## config.mk

```make
export PLATFORM = ihp-sg13g2
export DESIGN_NAME = switch_rr_arbiter_flat
export DESIGN_NICKNAME = d
export VERILOG_FILES = /design/src/rtl/switch_rr_arbiter_if.sv /design/src/rtl/switch_rr_arbiter.sv /design/src/flat_wrapper.sv
export SDC_FILE = /design/constraint.sdc
export NUM_CORES = 1
export LEC_CHECK = 0
export BUFFER_PORTS_ARGS = -buffer_cell sg13g2_buf_2
export CAP_MARGIN = 15
export CORE_UTILIZATION = 30
export DETAILED_ROUTE_END_ITERATION = 10
export PLACE_DENSITY = 0.48
export RECOVER_POWER = 50
export REMOVE_ABC_BUFFERS = 1
export SKIP_LAST_GASP = 1
export SLEW_MARGIN = 20
export SYNTH_ARGS = -nofsm -noshare
export SYNTH_HDL_FRONTEND = slang
export SYNTH_SLANG_ARGS = --single-unit
```

## constraint.sdc

```tcl
create_clock -name i_Clk -period 2.1 [get_ports i_Clk]
set_input_delay 0.105 -clock i_Clk [delete_from_list [all_inputs] [get_ports i_Clk]]
set_output_delay 0.105 -clock i_Clk [all_outputs]
set_load 0.01 [all_outputs]
```

## src/rtl/switch_rr_arbiter_if.sv

```systemverilog
// Switch-to-LED bundle between the raw board pins and the round-robin arbiter.
// The arbiter takes the slave side. Whatever drives the switches takes the master side.
interface switch_rr_arbiter_if;
  logic i_Switch_1;
  logic i_Switch_2;
  logic i_Switch_3;
  logic i_Switch_4;
  logic o_LED_1;
  logic o_LED_2;
  logic o_LED_3;
  logic o_LED_4;
  logic o_Busy;

  modport master (
    output i_Switch_1, i_Switch_2, i_Switch_3, i_Switch_4,
    input  o_LED_1, o_LED_2, o_LED_3, o_LED_4, o_Busy
  );

  modport slave (
    input  i_Switch_1, i_Switch_2, i_Switch_3, i_Switch_4,
    output o_LED_1, o_LED_2, o_LED_3, o_LED_4, o_Busy
  );
endinterface

```

## src/rtl/switch_rr_arbiter.sv

```systemverilog
// Debounces four board switches and grants one LED at a time in round-robin order.
// Under contention each grant lasts exactly HOLD_CYCLES. Releasing a grant always passes through one idle cycle.
module switch_rr_arbiter #(
  parameter int DEBOUNCE_CYCLES = 250000,
  parameter int HOLD_CYCLES     = 12500000,
  parameter int CNT_W           = 24
) (
  input logic               i_Clk,
  input logic               i_Rst,
  switch_rr_arbiter_if.slave sw_bus
);

  typedef enum logic {IDLE, GRANT} state_t;

  localparam logic [CNT_W-1:0] DEB_LAST  = CNT_W'(DEBOUNCE_CYCLES - 1);
  localparam logic [CNT_W-1:0] HOLD_LAST = CNT_W'(HOLD_CYCLES - 1);

  logic [3:0]       raw;
  logic [3:0]       sync_a;
  logic [3:0]       sync_b;
  logic [3:0]       req;
  logic [CNT_W-1:0] deb_cnt [4];

  state_t           state_q;
  state_t           state_d;
  logic [3:0]       grant_q;
  logic [3:0]       grant_d;
  logic [1:0]       grant_idx_q;
  logic [1:0]       grant_idx_d;
  logic [1:0]       last_grant_q;
  logic [1:0]       last_grant_d;
  logic [CNT_W-1:0] hold_q;
  logic [CNT_W-1:0] hold_d;

  logic [3:0]       others;
  logic [1:0]       pick_idle;
  logic [1:0]       pick_rot;

  assign raw = {sw_bus.i_Switch_4, sw_bus.i_Switch_3, sw_bus.i_Switch_2, sw_bus.i_Switch_1};

  // Returns the first set bit of r, searching from last+1 round to last itself.
  function automatic logic [1:0] rr_pick(input logic [3:0] r, input logic [1:0] last);
    logic [1:0] idx;
    logic       found;
    logic [1:0] result;
    found  = 1'b0;
    result = last + 2'd1;
    for (int k = 1; k <= 4; k++) begin
      idx = last + 2'(k);
      if (!found && r[idx]) begin
        result = idx;
        found  = 1'b1;
      end
    end
    return result;
  endfunction

  always_ff @(posedge i_Clk or posedge i_Rst) begin
    if (i_Rst) begin
      sync_a <= '0;
      sync_b <= '0;
    end else begin
      sync_a <= raw;
      sync_b <= sync_a;
    end
  end

  // A level is accepted only after DEBOUNCE_CYCLES consecutive disagreeing samples.
  always_ff @(posedge i_Clk or posedge i_Rst) begin
    if (i_Rst) begin
      req <= '0;
      for (int i = 0; i < 4; i++) deb_cnt[i] <= '0;
    end else begin
      for (int i = 0; i < 4; i++) begin
        if (sync_b[i] == req[i]) begin
          deb_cnt[i] <= '0;
        end else if (deb_cnt[i] >= DEB_LAST) begin
          req[i]     <= sync_b[i];
          deb_cnt[i] <= '0;
        end else begin
          deb_cnt[i] <= deb_cnt[i] + 1'b1;
        end
      end
    end
  end

  always_ff @(posedge i_Clk or posedge i_Rst) begin
    if (i_Rst) begin
      state_q      <= IDLE;
      grant_q      <= '0;
      grant_idx_q  <= '0;
      last_grant_q <= 2'd3;
      hold_q       <= '0;
    end else begin
      state_q      <= state_d;
      grant_q      <= grant_d;
      grant_idx_q  <= grant_idx_d;
      last_grant_q <= last_grant_d;
      hold_q       <= hold_d;
    end
  end

  assign others    = req & ~grant_q;
  assign pick_idle = rr_pick(req, last_grant_q);
  assign pick_rot  = rr_pick(others, grant_idx_q);

  // The release check comes first, so a requester that drops as its hold expires goes back through IDLE.
  always_comb begin
    state_d      = state_q;
    grant_d      = grant_q;
    grant_idx_d  = grant_idx_q;
    last_grant_d = last_grant_q;
    hold_d       = hold_q;
    case (state_q)
      IDLE: begin
        grant_d = '0;
        if (|req) begin
          grant_idx_d = pick_idle;
          grant_d     = 4'(1) << pick_idle;
          hold_d      = HOLD_LAST;
          state_d     = GRANT;
        end
      end
      GRANT: begin
        if (!req[grant_idx_q]) begin
          grant_d      = '0;
          last_grant_d = grant_idx_q;
          hold_d       = '0;
          state_d      = IDLE;
        end else if (hold_q != '0) begin
          hold_d = hold_q - 1'b1;
        end else if (|others) begin
          grant_idx_d  = pick_rot;
          grant_d      = 4'(1) << pick_rot;
          last_grant_d = grant_idx_q;
          hold_d       = HOLD_LAST;
        end else begin
          hold_d = '0;
        end
      end
      default: begin
        grant_d = '0;
        state_d = IDLE;
      end
    endcase
  end

  always_comb begin
    sw_bus.o_LED_1 = grant_q[0];
    sw_bus.o_LED_2 = grant_q[1];
    sw_bus.o_LED_3 = grant_q[2];
    sw_bus.o_LED_4 = grant_q[3];
    sw_bus.o_Busy  = (state_q == GRANT);
  end

endmodule

```

## src/flat_wrapper.sv

```systemverilog
// flat-port wrapper written by rule: the top's interface ports become plain ports
module switch_rr_arbiter_flat 
#(
  parameter int DEBOUNCE_CYCLES = 250000,
  parameter int HOLD_CYCLES     = 12500000,
  parameter int CNT_W           = 24
)
  (i_Clk, i_Rst, sw_bus_i_Switch_1, sw_bus_i_Switch_2, sw_bus_i_Switch_3, sw_bus_i_Switch_4, sw_bus_o_LED_1, sw_bus_o_LED_2, sw_bus_o_LED_3, sw_bus_o_LED_4, sw_bus_o_Busy);
  switch_rr_arbiter_if sw_bus_i ();
  input logic i_Clk;
  input logic i_Rst;
  input wire logic [$bits(sw_bus_i.i_Switch_1)-1:0] sw_bus_i_Switch_1;
  input wire logic [$bits(sw_bus_i.i_Switch_2)-1:0] sw_bus_i_Switch_2;
  input wire logic [$bits(sw_bus_i.i_Switch_3)-1:0] sw_bus_i_Switch_3;
  input wire logic [$bits(sw_bus_i.i_Switch_4)-1:0] sw_bus_i_Switch_4;
  output wire logic [$bits(sw_bus_i.o_LED_1)-1:0] sw_bus_o_LED_1;
  output wire logic [$bits(sw_bus_i.o_LED_2)-1:0] sw_bus_o_LED_2;
  output wire logic [$bits(sw_bus_i.o_LED_3)-1:0] sw_bus_o_LED_3;
  output wire logic [$bits(sw_bus_i.o_LED_4)-1:0] sw_bus_o_LED_4;
  output wire logic [$bits(sw_bus_i.o_Busy)-1:0] sw_bus_o_Busy;
  assign sw_bus_i.i_Switch_1 = sw_bus_i_Switch_1;
  assign sw_bus_i.i_Switch_2 = sw_bus_i_Switch_2;
  assign sw_bus_i.i_Switch_3 = sw_bus_i_Switch_3;
  assign sw_bus_i.i_Switch_4 = sw_bus_i_Switch_4;
  assign sw_bus_o_LED_1 = sw_bus_i.o_LED_1;
  assign sw_bus_o_LED_2 = sw_bus_i.o_LED_2;
  assign sw_bus_o_LED_3 = sw_bus_i.o_LED_3;
  assign sw_bus_o_LED_4 = sw_bus_i.o_LED_4;
  assign sw_bus_o_Busy = sw_bus_i.o_Busy;
  switch_rr_arbiter #(.DEBOUNCE_CYCLES(DEBOUNCE_CYCLES), .HOLD_CYCLES(HOLD_CYCLES), .CNT_W(CNT_W)) u_core (.i_Clk(i_Clk), .i_Rst(i_Rst), .sw_bus(sw_bus_i));
endmodule
```

* After elaboration in Yosys (flattened, before gate mapping) *
Index checks and enable logic that the tools add are counted.

word-level totals
  bits in registers = 141
  input bits = 6
  output and inout bits = 5
  logic and storage cells = 140

operators by class
  add/sub/neg operators = 11
  magnitude comparators = 12
  eq/ne operators = 12
  shifts and indexed selects = 2
  mux-type cells = 59
  bitwise operators = 7
  reduce and logical (&&, ||, !) cells = 22

operators with widths
  operator               count
  $mux 24                12
  $add 24x1->24 const B  4
  $ge 24x18->1 const B   4
  $pmux 24 s2            1
  $mux 2                 13
  $lt 2x3->1 const B     8
  $reduce_bool 24->1     1
  $sub 24x1->24 const B  1
  $bmux 1 s2             9
  $mux 1                 17
  $mux 4                 4
  $ne 2x2->1 const B     5
  $reduce_and 2->1       5
  $add 2x2->2 const B    4
  $pmux 4 s2             1
  $reduce_or 4->1        2
  $shl 1x2->4 const A    2
  $logic_and 1x1->1      6
  $logic_not 1->1        6
  $ne 3x3->1 const B     2
  $not 1->1              5
  $add 2x1->2 const B    2
  $and 4x4->4            1
  $eq 1x1->1             4
  6 further kinds        6

* Logic depth before layout (Yosys ltp) *
Gate-level depths: netlist of the first run.

  word-level depth = 19
  depth in mapped cells = 10
  gate-level depth less buffers = 6

* Worst setup path after synthesis of the first run *
Ideal clock, no wire load.

  path type = register to register
  start = register u_core.deb_cnt[72] (netlist name)
  end = register u_core.deb_cnt[87] (netlist name)
  library setup time = 126 ps
  arrival time = 1229 ps
  setup slack = 746 ps
  cell stages (with the launch flop) = 10
  path buffers = 3
  period minus slack after synthesis = 1354 ps
  cells stage by stage = dfrbpq_1 -> buf_8 -> nand4_1 -> nor3_2 -> and4_1 -> buf_2 -> nand4_1 -> buf_4 -> or3_1 -> a21oi_1

between the ends
  longest elaborated chain between the ends = 3
  elaborated cells between the ends (all ways) = 4
  those cells by class = add/sub (1); order compare (1); mux (2)

RTL lines
  what                                                  line                                              text
  start: declaration                                    switch_rr_arbiter.sv:22                           logic [CNT_W-1:0] deb_cnt [4];
  start signal: indexed assignment                      switch_rr_arbiter.sv:81                           deb_cnt[i] <= deb_cnt[i] + 1'b1;
  $add 24x1->24 / $ge 24x18->1 (equally long branches)  switch_rr_arbiter.sv:81, switch_rr_arbiter.sv:77
  $mux 24 (*)                                           switch_rr_arbiter.sv:77                           end else if (deb_cnt[i] >= DEB_LAST) begin
  $mux 24 (*)                                           switch_rr_arbiter.sv:75                           if (sync_b[i] == req[i]) begin

Every way passes the cells marked *; elsewhere a longest branch is shown, timed or not.
A chain may end at the register's enable or synchronous reset.

* Worst setup path after layout of the first run *
  start = register u_core.hold_q[9]
  end = register u_core.hold_q[4]

between the ends
  longest elaborated chain between the ends = 4

RTL lines
  what                      line                      text
  start: declaration        switch_rr_arbiter.sv:32   logic [CNT_W-1:0] hold_q;
  start signal: assignment  switch_rr_arbiter.sv:99   hold_q <= hold_d;
  $reduce_bool 24->1        switch_rr_arbiter.sv:130  end else if (hold_q != '0) begin
  $mux 24                   switch_rr_arbiter.sv:130
  $mux 24                   switch_rr_arbiter.sv:125  if (!req[grant_idx_q]) begin
  $pmux 24 s2               switch_rr_arbiter.sv:114  case (state_q)

No other way between the ends.

==> results of run 1 <==
==> cell type report <==
cell class	instances	share of cell area
clock inverter	11	0.00480
sequential	117	0.459
timing repair buffer	55	0.0357
multi-input combinational	450	0.367
clock buffer	49	0.120
inverter	30	0.0131
==> kinds of logic after synthesis <==
group | synth area share
AOI/OAI and AO/OA | 0.0936
xor gates and xnor gates | 0.0891
buffers and inverters | 0.0550
DFF | 0.525
muxes | 0.0151
and+or+nand+nor | 0.222
==> registers in the layout, indices dropped and copies added, names as in the netlist <==
signal                count
u_core.deb_cnt           72
u_core.hold_q            24
u_core.grant_q            4
u_core.req                4
u_core.sync_a             4
u_core.sync_b             4
u_core.grant_idx_q        2
u_core.last_grant_q       2
u_core.sw_bus.o_Busy      1
==> how the worst min path moves through the flow <==
| stage | startpoint | to | slack, ns | depth (start not counted) |
|---|---|---|---|---|
| 2_1_floorplan | sw_bus_i_Switch_1 | u_core.sync_a[0]$_DFF_PP0_ | 0.14 | 0 |
| 3_3_place_gp | u_core.sync_a[2]$_DFF_PP0_ | u_core.sync_b[2]$_DFF_PP0_ | 0.18 | 0 |
| 3_5_place_dp | u_core.sync_a[0]$_DFF_PP0_ | u_core.sync_b[0]$_DFF_PP0_ | 0.18 | 0 |
| 4_1_cts | i_Rst | u_core.deb_cnt[81]$_DFF_PP0_ | 0.12 | 2 |
| 5_1_grt | i_Rst | u_core.deb_cnt[80]$_DFF_PP0_ | 0.12 | 2 |
| 6_report | i_Rst | u_core.deb_cnt[80]$_DFF_PP0_ | 0.09 | 2 |
==> report_power, final <==
part | switching (uW) | internal [uW]
clock network | 890 | 2270
registers | 16.7 | 3040
logic | 49.6 | 24.8
total | 956 | 5340
==> routing by layer <==
layer,up-vias,wire length [um],track usage,part of all wire
Metal2,2074,8610,0.113,0.52
Metal5,-,0,0,0
Metal4,0,492,0,0.030
Metal1,2404,-,-,-
Metal3,64,7480,0.0756,0.45
==> per-stage QoR <==
stage               TNS (ns)  instance area [um2]
finish                     0                12500
global route               0                12500
CTS                        0                12500
detailed placement         0                10900
global placement           0                10900
floorplan             -25.54                10500
==> layout by cell type (no fill, tap or decap), drive strengths merged, types with 20 or more instances in the layout <==
cell,count
dfrbpq,117
buf,100
nor2,92
nand2,54
o21ai,51
inv,41
xor2,39
nand3,34
a21oi,34
xnor2,28
nand4,20
==> impl_metrics.yaml, run 1 <==
sta:
  rsz0062_at_grt: "false"
  period_minus_slack_ns: 1.66
  setup-violations-final: 0
  hold_viol: 0
  fin_skew_ns: 0.00613
  fanout_violations: 1
  hold_ws_ns: 0.0932
  maxSlewHeadroom: 0.871
  max_slew.worst_pin.slew_ns: 0.322
  fin_ws_ns: 0.437
  drv_slew: 0
  period_share: 0.792
  timing.fmax_mhz: 601
logic_synthesis:
  yosys_warnings: 1
  yosys.area.top_type: "dfrbpq_1"
  syn_avg_cell_area_um2: 17.0
  yosysUniqueCellTypes: 33
  yosysMostFrequentCell: "dfrbpq_1"
  ys.flop_type: "dfrbpq_1"
  synth_seq_cells: 117
  synth_area_leaders: "dfrbpq_1 (53%), nor2_1 (6.1%), xor2_1 (5.2%), o21ai_1 (4.2%), xnor2_1 (3.7%)"
  yosysSeqAreaShare: 0.525
  synth_commonest_cells: "dfrbpq_1 (117), nor2_1 (92), nand2_1 (53)"
  synth_top_area_share: 0.525
  synth.cell_area_mm2: 0.0109
  netlist_instances: 643
worst_setup_path:
  arrival_ns: 1.90
  cp_common_cell: "o21ai_1"
  worstSetupPathType: "reg2reg"
  r2r-start: "u_core.hold_q[9]$_DFFE_PP0P_"
  cp.depth: 7
  start_kind: "flip-flop"
  rr_endpoint: "u_core.hold_q[4]$_DFFE_PP0P_"
  crit_chain: "nor3_1, nand3_1, or4_1, o21ai_1, buf_1, a21oi_1, o21ai_1"
  reg2reg_depth: 7
  cp_num_buf_inv: 1
  reg2reg_setup_slack_ns: 0.44
  worst-path-max-fanout: 7
  slowest_stage: "nand3_1"
  cpPeakStageDelay_ns: 0.33
  cp.required_ns: 2.34
  crit_end: "u_core.hold_q[4]$_DFFE_PP0P_"
  startpoint: "u_core.hold_q[9]$_DFFE_PP0P_"
  crit_path_end_kind: "flip-flop"
  crit_family: "simple AND/OR/NAND/NOR gates"
placement:
  io_buffers: 10
  dpl.hpwl_mm: 11.7
  place_worst_setup_slack_ns: 0.454
  placed_cells: 648
  gp_congestion: 0.456
min_path:
  worstHoldPathType: "in2async"
finish:
  syn2layout_area_growth_pct: 14.4
  nFillCells: 2268
  seq_area_mm2: 0.00573
  utilization: 0.348
  num-nets-final: 709
  diodes: 0
  drive_gt1_frac: 0.0899
  finalNonFillerCells: 712
  multi_input_area_mm2: 0.00458
detailed_routing:
  vias: 4542
  dr.first_iter.drc_count: 226
  drc: 0
  detail-route-antenna-nets: 0
  wl_per_cell_um: 23.3
  viasPerCell: 6.38
  drt_wl_total_mm: 16.6
  first_pass_iters: 4
run_status:
  violations: "max-fanout violations"
  status: "finished, violations left"
clock_tree:
  cts_tree: "built"
  cts_resized: 0
  ctsLongestPathBuffers: 3
  cts-root-buf: "buf_8"
  cts_hold_repair.buffers: 4
  clk_latency_ns: 0.37
  cts_setup_buffers: 0
  htree_levels: 5
  clkTransAtPathRegs_ns: 0.02
  cts_sinks: 117
  cts_buffers: 49
global_route:
  grt_max_degree: 17
  grt.total_usage: 0.0461
  grt_pass1_wl_mm: 28.0
  antenna_found_initial: 0
  grt_pass1_vias: 4697
  grt_overflow: 0
floorplan:
  coreArea_mm2: 0.0359
  tapcell.inserted: 0
  ios: 11
  die_w_um: 226
  die_area_mm2: 0.0510
  core.rowCount: 50
  start_util: 0.304
  die_height_um: 226
power:
  p_leak_uw: 1.54
  power.total_uw: 6290
  power_density_mw_per_mm2: 504
  ir_drop_uv: 4070
flow_run:
  drv_cap: 0
Power figures use the tool's default switching activity.
==> run 2, diff against run 1 <==
- clock period: 2.1 -> 1.47 ns (I/O delays scaled with it)
==> run 2 against run 1 <==
Net effect:
- the run still ends with max-fanout violations unresolved
- clock power rose by 43%
- sequential power rose by 43%
- cell area rose by 3.5%
- setup slack got worse by 0.39 ns
- first-iteration DRC count fell by 5.3%
- critical path depth rose by 1
- die area did not move
- sequential share of layout area fell by 1.5 points
- worst hold slack got worse by 0.074 ns
- global-route usage rose by 0.24 points
- combinational power rose by 52%
- critical path type unchanged
- largest cell class unchanged
- highest routed layer unchanged
==> impl_metrics.yaml, run 2 (synthesis results as in run 1) <==
sta:
  hold_viol: 0
  max_slew.worst_pin.slew_ns: 0.268
  timing.fmax_mhz: 705
  tns_ns: 0
  period_minus_slack_ns: 1.42
  maxSlewHeadroom: 0.893
  fin_skew_ns: 0.00635
  fanout_violations: 1
  drv_slew: 0
  period_share: 0.965
  hold_ws_ns: 0.0197
  setup-violations-final: 0
detailed_routing:
  first_pass_iters: 4
  vias: 4757
  dr.first_iter.drc_count: 214
  viasPerCell: 6.26
  drt_wl_total_mm: 17.7
  wl_per_cell_um: 23.3
  detail-route-antenna-nets: 0
  drc: 0
worst_setup_path:
  cp.required_ns: 1.72
  start_kind: "flip-flop"
  cp_common_cell: "buf_1"
  arrival_ns: 1.67
  slowest_stage: "or4_1"
  r2r-start: "u_core.hold_q[2]$_DFFE_PP0P_"
  crit_path_end_kind: "flip-flop"
  worst-path-max-fanout: 4
  reg2reg_depth: 8
  rr_endpoint: "u_core.grant_idx_q[1]$_DFFE_PP0P_"
  reg2reg_setup_slack_ns: 0.05
  worstSetupPathType: "reg2reg"
  crit_chain: "or4_1, or3_1, buf_1, nor4_2, buf_1, a21oi_2, nor3_2, a21o_1"
  cp_num_buf_inv: 2
  crit_family: "simple AND/OR/NAND/NOR gates"
  cpPeakStageDelay_ns: 0.22
global_route:
  grt_pass1_vias: 4984
  grt_max_degree: 17
  antenna_found_initial: 0
  grt.total_usage: 0.0485
  grt_overflow: 0
  grt_pass1_wl_mm: 29.6
clock_tree:
  ctsLongestPathBuffers: 3
  cts_buffers: 49
  cts_sinks: 117
  clkTransAtPathRegs_ns: 0.02
  cts_tree: "built"
  htree_levels: 5
  cts-root-buf: "buf_8"
  clk_latency_ns: 0.37
finish:
  top_register: "u_core.deb_cnt"
  num-nets-final: 757
  diodes: 0
  mostFrequentLayoutCell: "dfrbpq_1"
  finalNonFillerCells: 760
  syn2layout_area_growth_pct: 18.5
  drive_gt1_frac: 0.121
  largest_reg_flops: 72
  top_regs: "u_core.deb_cnt (72), u_core.hold_q (24)"
  layout_common_cells: "dfrbpq_1 (111), nor2_1 (92), buf_1 (77), o21ai_1 (51), nand2_1 (50)"
  nFillCells: 2269
placement:
  io_buffers: 10
  gp_congestion: 0.455
  placed_cells: 685
  dpl.hpwl_mm: 12.5
floorplan:
  die_height_um: 226
  tapcell.inserted: 0
  coreArea_mm2: 0.0359
  ios: 11
  die_w_um: 226
  die_area_mm2: 0.0510
  core.rowCount: 50
  start_util: 0.304
flow_run:
  drv_cap: 0
min_path:
  worstHoldPathType: "in2async"
power:
  p_leak_uw: 1.52
  power.total_uw: 8990
  ir_drop_uv: 7270
  power_density_mw_per_mm2: 696
run_status:
  status: "finished, violations left"
  violations: "max-fanout violations"
[run 2: worst max path at each step]
stage	cells past startpoint	start	slack, ns	end
2_1_floorplan	1	i_Rst	-0.82	u_core.deb_cnt[0]$_DFF_PP0_
3_3_place_gp	6	u_core.hold_q[0]$_DFFE_PP0P_	0.08	u_core.hold_q[13]$_DFFE_PP0P_
3_5_place_dp	6	u_core.hold_q[3]$_DFFE_PP0P_	0.06	u_core.hold_q[13]$_DFFE_PP0P_
4_1_cts	6	u_core.hold_q[0]$_DFFE_PP0P_	0.05	u_core.grant_idx_q[1]$_DFFE_PP0P_
5_1_grt	7	u_core.hold_q[2]$_DFFE_PP0P_	-0.03	u_core.last_grant_q[1]$_DFFE_PP1P_
6_report	8	u_core.hold_q[2]$_DFFE_PP0P_	0.05	u_core.grant_idx_q[1]$_DFFE_PP0P_
[run 2: area by class of cell]
| type | instances | area [um2] | area share |
|---|---|---|---|
| Clock buffer | 49 | 1500 | 0.116 |
| Clock inverter | 11 | 59.9 | 0.00463 |
| Inverter | 30 | 163 | 0.0126 |
| Multi-Input combinational cell | 450 | 4610 | 0.356 |
| Sequential cell | 117 | 5740 | 0.444 |
| Timing Repair Buffer | 103 | 849 | 0.0657 |
[run 2: metrics by stage]
stage                     area (um2)  setup slack (ns)   util
after global placement         11200            0.0847  0.312
after floorplan                10500            -0.817      -
final                          12900            0.0508  0.360
after CTS                      12800            0.0451  0.358
after detailed placement       11200            0.0579  0.312
after global routing           12900           -0.0340  0.360
[run 2: power by group]
group	internal, uW	total (uW)	switching (uW)
clock network	3240	4510	1270
registers	4350	4370	23.0
logic	39.1	113	73.4
total	7630	8990	1360
[run 2: layer usage]
layer	routed length (um)	part of all wire	GRT usage
Metal2	9300	0.53	0.118
Metal3	7890	0.45	0.0798
Metal4	499	0.028	0.000516
Metal5	0	0	0
[run 2: what timing repair did]
item | CTS | global route
setup buffers | 0 | 11
endpoints found under the setup margin | 0 | 53
gates resized for setup | 0 | 17
hold endpoints to repair | 4 | 0
hold buffers | 4 | 0
[run 2: worst register-to-register path: stages (launching register included)]
cell      delay [ns]
dfrbpq_2        0.19
or4_1           0.22
or3_1           0.19
buf_1           0.10
nor4_2          0.18
buf_1           0.12
a21oi_2         0.11
nor3_2          0.11
a21o_1          0.08
